[src/rtl/bigmac_sched.sv]
// Two-thread round-robin scheduler in front of a shared x27/32 decay-and-add unit.
// Define BIGMAC_SCHED_STRICT_PRIO_EN for fixed priority (thread 0 always wins).
module bigmac_sched #(
  parameter int width_p = 10
) (
  input  logic                   clk_i,
  input  logic                   reset_i,
  input  logic [width_p-1:0]     data0_i,
  input  logic                   valid0_i,
  output logic                   ready0_o,
  input  logic [width_p-1:0]     data1_i,
  input  logic                   valid1_i,
  output logic                   ready1_o,
  output logic                   valid_o,
  output logic [2*width_p-1:0]   data_o,
  output logic                   thread_o,
  input  logic                   ready_i
);

  localparam int acc_w  = 2 * width_p;
  localparam int prod_w = acc_w + 5;

  logic                   space;
  logic [1:0]             valid_in;
  logic [1:0]             grant;
  logic [1:0][width_p-1:0] sample;
  logic [1:0][acc_w-1:0]  acc_next;

  logic                   valid_reg;
  logic [acc_w-1:0]       data_reg;
  logic                   thread_reg;

  assign valid_in = {valid1_i, valid0_i};
  assign sample   = {data1_i, data0_i};

  // Reset is folded in so neither requester sees ready while the block is held.
  assign space = (~valid_reg | ready_i) & ~reset_i;

`ifdef BIGMAC_SCHED_STRICT_PRIO_EN
  assign grant[0] = space & valid_in[0];
  assign grant[1] = space & valid_in[1] & ~valid_in[0];
`else
  logic prio_reg;

  assign grant[0] = space & valid_in[0] & (~prio_reg | ~valid_in[1]);
  assign grant[1] = space & valid_in[1] & ( prio_reg | ~valid_in[0]);

  // The thread that just won yields preference to the other one.
  always_ff @(posedge clk_i) begin
    if (reset_i) begin
      prio_reg <= 1'b0;
    end else if (|grant) begin
      prio_reg <= grant[0];
    end
  end
`endif

  assign ready0_o = grant[0];
  assign ready1_o = grant[1];

  genvar gi;
  generate
    for (gi = 0; gi < 2; gi++) begin : g_ctx
      logic [acc_w-1:0]  acc_reg;
      logic [prod_w-1:0] prod;

      // Product keeps the 5 guard bits so the >>5 is exact before truncation.
      assign prod         = prod_w'(acc_reg) * prod_w'(27);
      assign acc_next[gi] = prod[prod_w-1:5] + acc_w'(sample[gi]);

      always_ff @(posedge clk_i) begin
        if (reset_i) begin
          acc_reg <= '0;
        end else if (grant[gi]) begin
          acc_reg <= acc_next[gi];
        end
      end
    end
  endgenerate

  always_ff @(posedge clk_i) begin
    if (reset_i) begin
      valid_reg  <= 1'b0;
      data_reg   <= '0;
      thread_reg <= 1'b0;
    end else if (|grant) begin
      valid_reg  <= 1'b1;
      data_reg   <= grant[1] ? acc_next[1] : acc_next[0];
      thread_reg <= grant[1];
    end else if (ready_i) begin
      valid_reg  <= 1'b0;
    end
  end

  assign valid_o  = valid_reg;
  assign data_o   = data_reg;
  assign thread_o = thread_reg;

endmodule

[config.mk]
export PLATFORM = ihp-sg13g2
export DESIGN_NAME = bigmac_sched
export DESIGN_NICKNAME = d
export VERILOG_FILES = /design/src/rtl/bigmac_sched.sv
export SDC_FILE = /design/constraint.sdc
export NUM_CORES = 1
export LEC_CHECK = 0
export BUFFER_PORTS_ARGS = -buffer_cell sg13g2_buf_2
export CAP_MARGIN = 20
export CORE_MARGIN = 20
export CORE_UTILIZATION = 60
export CTS_BUF_LIST = sg13g2_buf_16
export DETAILED_ROUTE_END_ITERATION = 10
export PLACE_DENSITY = 0.75
export SKIP_LAST_GASP = 1
export SLEW_MARGIN = 15
export SYNTH_ARGS = -nofsm -noshare
export SYNTH_HDL_FRONTEND = slang
export SYNTH_SLANG_ARGS = --single-unit
[constraint.sdc]
create_clock -name clk_i -period 5.3 [get_ports clk_i]
set_clock_uncertainty 0.15 [all_clocks]
set_input_delay 1.325 -clock clk_i [delete_from_list [all_inputs] [get_ports clk_i]]
set_output_delay 1.325 -clock clk_i [all_outputs]
set_load 0.05 [all_outputs]
# After elaboration in Yosys (flattened, before gate mapping)
# Cells that the tools add are included.
# op_classes
n_addsub,2
mul,2
mux,3
bitwise,13
n_reduce_logical,2
# op_table
op,n
"20-bit by 5-bit multiplier with 25-bit output, second input constant",2
20-bit by 10-bit adder with 20-bit output,2
20-bit 2-to-1 mux,1
1-bit bitwise AND,5
1-bit NOT,5
1-bit bitwise OR,3
1-bit 2-to-1 mux,2
2-bit nonzero test,1
2-bit OR reduction,1
# word_totals
regBits,63
in_bits,25
out_inout_bits,24
word_cells,28

# Depth between registers and ports, before layout
# Gate-level depths: netlist of run 1.
# depth
ltp_word,7
ltp_mapped,26
mapped_depth_nobuf,16

# Worst setup path after synthesis of run 1
# OpenSTA, ideal clock, no wires.
# synth_timing
path_type,input to output
from,input reset_i
to,output ready1_o
arrival_time_ns,2.220
required_ns,3.825
setup_slack_ns,1.605
stages,7
path_buffers,4
cell_sequence,buf_1 -> nor2_1 -> nand3_1 -> buf_1 -> inv_1 -> buf_1 -> buf_1
# synth_between
elab_chain_len,4
# synth_lines
element,line,rtl
start: declaration,7,"input logic reset_i,"
1-bit NOT,37,assign space = (~valid_reg | ready_i) & ~reset_i;
1-bit bitwise AND,37,
1-bit bitwise AND (2 in series),46,assign grant[1] = space & valid_in[1] & ( prio_reg | ~valid_in[0]);
end: declaration,13,"output logic ready1_o,"
# Every way passes these cells.

# Worst setup path after layout of run 1
# layout_timing
from,register g_ctx[0].acc_reg[5]
to,"register data_reg[18], in the netlist data_o[18]"
# layout_between
elab_chain_len,3
# layout_lines
element,line,rtl
start: declaration,64,logic [acc_w-1:0] acc_reg;
start signal: assignment,75,acc_reg <= acc_next[gi];
20-bit by 5-bit multiplier with 25-bit output,68,assign prod = prod_w'(acc_reg) * prod_w'(27);
20-bit by 10-bit adder with 20-bit output,69,assign acc_next[gi] = prod[prod_w-1:5] + acc_w'(sample[gi]);
20-bit 2-to-1 mux,88,data_reg <= grant[1] ? acc_next[1] : acc_next[0];
end signal: assignment,88,
end: declaration,30,logic [acc_w-1:0] data_reg;
# Every way passes these cells.
# A chain may end at the register's enable or synchronous reset.

==> flow_summary.yaml, run 1 <==
floorplan:
  std_cell_rows: 49
  die-width_um: 231
  nWellTaps: 0
  start_util: 0.618
  die_h_um: 231
  core_um2: 35200
  dieArea_um2: 53100
  ios: 49
timing:
  finalCriticalPeriod_ns: 4.11
  max_slew_margin: 0.810
  report.final.slew_viol_count: 0
  worst_pin_slew_ns: 0.476
  hold_violations: 0
  period_share: 0.776
  setup_tns_ns: 0
  drv_fanout: 1
  rsz0062_at_grt: "no"
  setup_viol: 0
  whs_ns: 0.160
  fmax_ghz: 0.243
setup_path:
  path_class: "flip-flop to flip-flop"
  path_buf_inv: 4
  cp.required_ns: 5.22
  path_common_cell: "buf_1"
  max_stage_delay_ns: 0.42
  slowest_stage: "nor3_1"
  worst_ep_arrival_time_ns: 4.03
  cp-end-kind: "flip-flop"
  critPathMaxFanout: 8
  crit_chain: "buf_1 -> buf_1 -> buf_1 -> buf_1 -> nand2b_1 -> a22oi_1 -> nand3_1 -> and2_1 -> a21o_1 -> a21o_1 -> nor4_2 -> a221oi_1 -> nor3_1 -> a21oi_2 -> a21oi_1 -> mux2_1 -> a221oi_1 -> xnor2_1 -> a221oi_1"
  worstSetupStartpointType: "flip-flop"
  reg2reg_slack_ns: 1.19
  critical-path-top-delay-family: "compound AO/OA/AOI/OAI gates"
clock_network:
  clockBufferDepth: 2
  cts.sinks: 63
  cts_resized: 0
  cts_root_buf: "buf_16"
  htree_levels: 4
  cts-buffers-inserted: 17
  ctsHoldBuffers: 0
  clk_latency_ns: 0.21
  cts_setup_buffers: 0
  cts_tree: "done"
  path_clk_slew_ns: 0.02
place:
  hpwlAfterDp_mm: 35.2
  dp.cells: 1903
  gp_congestion: 0.518
  port_buffers: 48
layout:
  final_layout_size_suffix_gt1_frac: 0.0515
  nFillCells: 2002
  diodes: 0
  syn2layout_area_growth_pct: 0.766
  stdcell_count: 1921
  largest_reg_flops: 40
  nets: 1947
global_route:
  grt_pass1_wl_mm: 70.6
  grt_pass1_vias: 11900
  antenna_found_initial: 0
  grtUsageTotal: 0.105
  grt_max_degree: 17
  overflow: 0
flow_run:
  maxCapViolCount: 0
drt:
  ant_nets: 0
  wl_metal3_mm: 17.8
  wl_per_cell_um: 22.6
  routed-via-count: 12800
  drcViolationCount: 0
  dr_wl_metal4_mm: 2.42
  finalWirelength_mm: 43.4
  dr.pass1.iters: 4
  drtIter0Drc: 954
  viasPerCell: 6.66
  wl_metal2_mm: 23.2
synth:
  synth_commonest_cells: "nand2_1 (176), a21oi_1 (167), nor2_1 (162)"
  seq_area_frac_synth: 0.142
  synth_top_area_cell: "dfrbpq_1"
  synth_top_area_share: 0.142
  netlist_instances: 1892
  synth_cell_type_count: 43
  synth_area_leaders: "dfrbpq_1 (14%), xnor2_1 (9.7%), a21oi_1 (7.0%)"
  ys_seq_elements: 63
  yosysMostFrequentCell: "nand2_1"
  synth.avg_cell_area_um2: 11.5
  synthesis.area_um2: 21800
  yosysWarnings: 1
  ys.flop_type: "dfrbpq_1"
pwr:
  finalPower_mw: 4.34
  ir_drop_mv: 6.35
  power_density_nw_per_um2: 198
  leakagePower_nw: 913
run_status:
  violations: "max-fanout violations"
  outcome: "finished, violations left"
worst_hold_path:
  hold_path.class: "flip-flop to flip-flop"
routing by layer:
metal	up-vias	share of wire	global-route usage
Metal1	6534	-	-
Metal2	5827	0.53	0.283
Metal3	436	0.41	0.153
Metal4	4	0.056	0
Metal5	-	0.00016	0
metrics by stage:
| step | instance area [µm²] | setup WS, ns | util |
|---|---|---|---|
| CTS | 21900 | 1.19 | 0.623 |
| floorplan | 22200 | 1.61 | - |
| global route | 21900 | 0.858 | 0.623 |
| detailed placement | 21200 | 1.23 | 0.601 |
| finish | 21900 | 1.19 | 0.623 |
| global placement | 21200 | 1.40 | 0.601 |
tightest hold or removal path, stage by stage, from the launching register on:
cell and delay (ns):
dfrbpq_1 0.19, nand2_1 0.04, nand2_1 0.04
power by group:
| group | internal, mW | total, mW | switching [mW] |
|---|---|---|---|
| combinational | 1.11 | 2.84 | 1.74 |
| clock | 0.462 | 0.642 | 0.179 |
| sequential | 0.777 | 0.851 | 0.0749 |
cell type report:
type,count,area [µm²],area share
Multi-Input combinational cell,1527,15900,0.723
Inverter,78,428,0.0195
Clock inverter,1,5.44,0.000248
Timing Repair Buffer,172,1340,0.0609
Clock buffer,17,771,0.0351
Sequential cell,63,3090,0.141
Tie cell,63,457,0.0208
worst paths after layout:
check                           start                  end  cells past startpoint
setup / recovery  g_ctx[0].acc_reg[5]           data_o[18]                     19
hold / removal    g_ctx[0].acc_reg[7]  g_ctx[0].acc_reg[7]                      2
setup reg to reg  g_ctx[0].acc_reg[5]           data_o[18]                     19
hold reg to reg   g_ctx[0].acc_reg[7]  g_ctx[0].acc_reg[7]                      2
cells by family (layout without fill, tap and decap cells):
kind of cell	Yosys count	after routing	synth area share
buffers and inverters	301	268	0.130
and+or+nand+nor	814	814	0.337
muxes	32	32	0.0268
AOI/OAI and AO/OA	489	489	0.237
xor gates and xnor gates	192	192	0.128
DFF	63	63	0.142
other	1	63	0.000333
layout by cell type, fill, tap and decap left out, drive strengths merged, types with 57 or more instances in the layout:
cell    netlist  layout
inv          78      79
nor2        165     165
a21oi       172     172
tiehi         1      63
xnor2       145     145
nand2       179     179
a221oi       76      76
buf         223     189
nand2b       71      71
nand3        65      65
a21o         57      57
o21ai       143     143
nor2b        72      72
dfrbpq       63      63
nor3         64      64
Power figures use the tool's default switching activity.
==> inputs of run 2 (changes only) <==
Settings changed: ABC_AREA set to 1, PLACE_DENSITY 0.75 to 0.77.
Clock period 5.3 ns to 4.2 ns, I/O delays scaled along.
==> run 2 against run 1 <==
Effect of this change: the run still ends with max-fanout violations unresolved; sequential share of layout area up 6.2 points; utilization up 5.7 points; global-route usage down 1.5 points; count of clock-buffer cells in the layout unchanged; die area down 30%; wire length down 44%; first-iteration DRC count down 66%; sequential cell count unchanged.
==> flow_summary.yaml, run 2 <==
clock_network:
  clockBufferDepth: 2
  ctsHoldBuffers: 0
  cts_resized: 0
  cts-buffers-inserted: 17
  cts_root_buf: "buf_16"
  htree_levels: 4
  cts_tree: "done"
  path_clk_slew_ns: 0.02
  cts_setup_buffers: 0
  clk_latency_ns: 0.21
  cts.sinks: 63
drt:
  finalWirelength_mm: 24.2
  viasPerCell: 5.51
  ant_nets: 0
  drcViolationCount: 0
  drtIter0Drc: 329
  dr.pass1.iters: 4
  wl_per_cell_um: 17.9
  routed-via-count: 7436
global_route:
  grt_pass1_wl_mm: 40.6
  grt_max_degree: 17
  overflow: 0
  antenna_found_initial: 0
  grtUsageTotal: 0.0901
  grt_pass1_vias: 7371
flow_run:
  maxCapViolCount: 0
place:
  gp_congestion: 0.481
  hpwlAfterDp_mm: 20.2
  port_buffers: 48
timing:
  setup_tns_ns: 0
  whs_ns: 0.149
  period_share: 0.871
  fmax_ghz: 0.273
  report.final.slew_viol_count: 0
  rsz0062_at_grt: "no"
  worst_pin_slew_ns: 0.226
  setup_viol: 0
  drv_fanout: 1
  finalCriticalPeriod_ns: 3.66
  hold_violations: 0
  max_slew_margin: 0.910
floorplan:
  core_um2: 22400
  std_cell_rows: 39
  nWellTaps: 0
  ios: 49
  die-width_um: 192
  start_util: 0.622
  dieArea_um2: 37000
  die_h_um: 192
synth:
  yosysMostFrequentCell: "nand2_1"
  synth_commonest_cells: "nand2_1 (251), a21oi_1 (136), xnor2_1 (128)"
  synth_comb_area_leader: "simple AND/OR/NAND/NOR gates"
  synth-simple-area-share: 0.337
  synth_top_area_share: 0.222
  synthXorXnorAreaFrac: 0.165
  yosysWarnings: 1
  synthesis.area_um2: 13900
  synth_cell_type_count: 35
  muxShareOfSynthArea: 0
  seq_area_frac_synth: 0.222
  ys.flop_type: "dfrbpq_1"
  ys_seq_elements: 63
  synth_compound_area_frac: 0.176
  netlist_instances: 1236
  synth.avg_cell_area_um2: 11.3
  synth_area_leaders: "dfrbpq_1 (22%), xnor2_1 (13%), nand2_1 (13%)"
  synth_top_area_cell: "dfrbpq_1"
setup_path:
  crit_start: "g_ctx[1].acc_reg[2]"
  cp.required_ns: 4.14
  worstSetupStartpointType: "flip-flop"
  max_stage_delay_ns: 0.20
  path_class: "flip-flop to flip-flop"
  rr_startpoint: "g_ctx[1].acc_reg[2]"
  path_common_cell: "nand2_1"
  cp-end-kind: "flip-flop"
  slowest_stage: "nand3_1"
  worst_ep_arrival_time_ns: 3.60
  critPathMaxFanout: 8
worst_hold_path:
  hold_path.class: "flip-flop to flip-flop"
  min_from: "g_ctx[0].acc_reg[4]"
layout:
  diodes: 0
  final_cell_mix: "nand2_1 (251), a21oi_1 (136), xnor2_1 (128)"
  largest_reg_flops: 40
  nFillCells: 1262
  nets: 1375
  final_common_cell: "nand2_1"
  syn2layout_area_growth_pct: 9.39
  final_layout_size_suffix_gt1_frac: 0.0867
run_status:
  outcome: "finished, violations left"
  violations: "max-fanout violations"
-- run 2: changes by cell type in the layout (fill, tap and decap cells not counted), sizes merged, moves of 31 or more --
cell / before / now
nand2: 179 / 276
and2: 47 / 12
mux2: 32 / 0
nor2: 165 / 110
a21oi: 172 / 140
a221oi: 76 / 0
nand2b: 71 / 33
buf: 189 / 109
o21ai: 143 / 85
nor4: 31 / 0
inv: 79 / 126
a21o: 57 / 19
nor3: 64 / 14
-- run 2: logic make-up after synthesis --
| family | count (synthesis) |
|---|---|
| AO/OA/AOI/OAI | 257 |
| other | 1 |
| XOR/XNOR | 158 |
| flip-flops | 63 |
| AND/OR/NAND/NOR | 573 |
| buffers and inverters | 184 |
-- run 2: final timing paths --
check / endpoint / slack (ns) / cells after the start
setup / recovery: g_ctx[1].acc_reg[18] / 0.54 / 36
hold / removal: g_ctx[0].acc_reg[4] / 0.15 / 2
setup reg to reg: g_ctx[1].acc_reg[18] / 0.54 / 36
hold reg to reg: g_ctx[0].acc_reg[4] / 0.15 / 2
-- run 2: through the flow --
step	utilization	std cells	instance area [µm²]	setup slack, ns
after global placement	0.646	1331	14400	0.642
final	0.680	1349	15200	0.542
after detailed placement	0.646	1331	14400	0.580
after global routing	0.680	1349	15200	0.0750
after CTS	0.680	1349	15200	0.563
after floorplan	-	1298	14400	0.981
-- run 2: worst max-delay path, delay by kind of cell, from the launching register on --
kind            cells  cell delay, ns
flops               1            0.17
simple gates       30            2.61
buf+inv             2            0.21
compound gates      4            0.38
-- run 2: layer usage --
metal	global-route usage	up-vias	wire length, µm
Metal3	0.143	115	10400
Metal4	0.00171	0	858
Metal5	0	-	0
Metal1	-	4157	-
Metal2	0.225	3164	13000
-- run 2: layout make-up --
cell class | instances | area [µm²] | area share
Sequential cell | 63 | 3090 | 0.203
Timing Repair Buffer | 92 | 755 | 0.0496
Clock inverter | 1 | 5.44 | 0.000358
Clock buffer | 17 | 771 | 0.0507
Multi-Input combinational cell | 988 | 9420 | 0.619
Inverter | 125 | 719 | 0.0472
Tie cell | 63 | 457 | 0.0301
Power of run 2 is not shown: default switching activity piles up to over one toggle a cycle in this logic, so the estimate is an artifact.
==> inputs of run 3 (changes only) <==
--- a/config.mk
+++ b/config.mk
@@ -13,4 +13,5 @@
 export CTS_BUF_LIST = sg13g2_buf_16
 export DETAILED_ROUTE_END_ITERATION = 10
+export MAX_ROUTING_LAYER = Metal4
 export PLACE_DENSITY = 0.77
 export SKIP_LAST_GASP = 1
==> constraint.sdc (replaced) <==
create_clock -name clk_i -period 4.2 [get_ports clk_i]
set_clock_uncertainty 0.15 [all_clocks]
set_input_delay 0.84 -clock clk_i [delete_from_list [all_inputs] [get_ports clk_i]]
set_output_delay 0.84 -clock clk_i [all_outputs]
set_load 0.05 [all_outputs]
==> run 3 against run 2 <==
Effect of this change: the flow still finishes with violations (max-fanout violations); first-iteration DRC count down 8.2%; maximum frequency is 2.1% lower; count of clock-buffer cells in the layout did not move; wire length up 1.8%; non-clock buffer count decreased by 1; critical path type unchanged.
==> flow_summary.yaml, run 3 (same netlist as run 2, synthesis figures left out) <==
clock_network:
  cts.sinks: 63
  cts_root_buf: "buf_16"
  clockBufferDepth: 2
  cts-buffers-inserted: 17
  cts_resized: 0
  htree_levels: 4
  path_clk_slew_ns: 0.02
  clk_latency_ns: 0.22
  ctsHoldBuffers: 0
  cts_tree: "done"
  cts_setup_buffers: 0
run_status:
  violations: "max-fanout violations"
  outcome: "finished, violations left"
global_route:
  overflow: 0
  grt_pass1_vias: 7511
  grt_pass1_wl_mm: 41.3
  grtUsageTotal: 0.127
  antenna_found_initial: 0
  grt_max_degree: 17
drt:
  wl_per_cell_um: 18.3
  dr_wl_metal4_um: 834
  routed-via-count: 7503
  drtIter0Drc: 302
  dr.pass1.iters: 4
  drcViolationCount: 0
  wl_metal2_mm: 13.3
  ant_nets: 0
  wl_metal3_mm: 10.5
  viasPerCell: 5.57
  finalWirelength_mm: 24.6
timing:
  setup_viol: 0
  period_share: 0.890
  hold_violations: 0
  fmax_ghz: 0.268
  finalCriticalPeriod_ns: 3.74
  worst_pin_slew_ns: 0.474
  report.final.slew_viol_count: 0
  max_slew_margin: 0.811
  rsz0062_at_grt: "no"
  drv_fanout: 1
  setup_tns_ns: 0
floorplan:
  dieArea_um2: 37000
  nWellTaps: 0
  die-width_um: 192
  core_um2: 22400
  start_util: 0.622
  ios: 49
  std_cell_rows: 39
  die_h_um: 192
layout:
  syn2layout_area_growth_pct: 9.34
  largest_reg_flops: 40
  final_layout_size_suffix_gt1_frac: 0.0868
  final_common_cell: "nand2_1"
  final_cell_mix: "nand2_1 (251), a21oi_1 (136), xnor2_1 (128)"
  diodes: 0
  nets: 1374
place:
  port_buffers: 48
  hpwlAfterDp_mm: 20.3
  gp_congestion: 0.593
setup_path:
  worst_ep_arrival_time_ns: 3.68
  cp.required_ns: 4.15
  slowest_stage: "dfrbpq_1"
  worstSetupStartpointType: "flip-flop"
  cp-end-kind: "flip-flop"
  path_class: "flip-flop to flip-flop"
  critPathMaxFanout: 7
  max_stage_delay_ns: 0.30
worst_hold_path:
  hold_path.class: "flip-flop to flip-flop"
flow_run:
  maxCapViolCount: 0
-- run 3: cell types whose count changed in the layout (fill, tap and decap cells not counted) --
cell   change
buf_1      -1
-- run 3: final timing paths --
check	from	to	slack, ns	cells past startpoint
max	g_ctx[0].acc_reg[2]	data_o[18]	0.46	30
min	g_ctx[1].acc_reg[2]	g_ctx[1].acc_reg[2]	0.15	2
max reg2reg	g_ctx[0].acc_reg[2]	data_o[18]	0.46	30
min reg2reg	g_ctx[1].acc_reg[2]	g_ctx[1].acc_reg[2]	0.15	2
-- run 3: critical path: cells and delay by family (launching register included) --
kind,cells,cell delay (ns)
AOI/OAI and AO/OA,3,0.37
and+or+nand+nor,26,2.70
xor gates and xnor gates,1,0.10
DFF,1,0.30
-- run 3: through the flow --
stage | setup slack, ns | cells | instance area, µm² | utilization | hold slack (ns)
CTS | 0.441 | 1348 | 15200 | 0.680 | 0.153
finish | 0.464 | 1348 | 15200 | 0.680 | 0.154
detailed placement | 0.506 | 1330 | 14400 | 0.645 | 0.146
global route | 0.0389 | 1348 | 15200 | 0.680 | 0.161
floorplan | 1.02 | 1298 | 14400 | - | 0.149
global placement | 0.619 | 1330 | 14400 | 0.645 | 0.142
-- run 3: layer usage --
layer | vias up | GRT usage | part of all wire
Metal1 | 4147 | - | -
Metal2 | 3227 | 0.232 | 0.54
Metal3 | 129 | 0.144 | 0.42
Metal4 | 0 | 0.00158 | 0.034
Metal5 | - | - | 0
-- run 3: layout make-up --
type / instances / area (µm²)
clock buffers: 17 / 771
fillers: 1231 / 7150
multi-input cells: 988 / 9420
tie cells: 63 / 457
inverters: 125 / 719
flip-flops and latches: 63 / 3090
clock inverters: 1 / 5.44
repair buffers: 91 / 748
Power of run 3 is left out for the same reason.
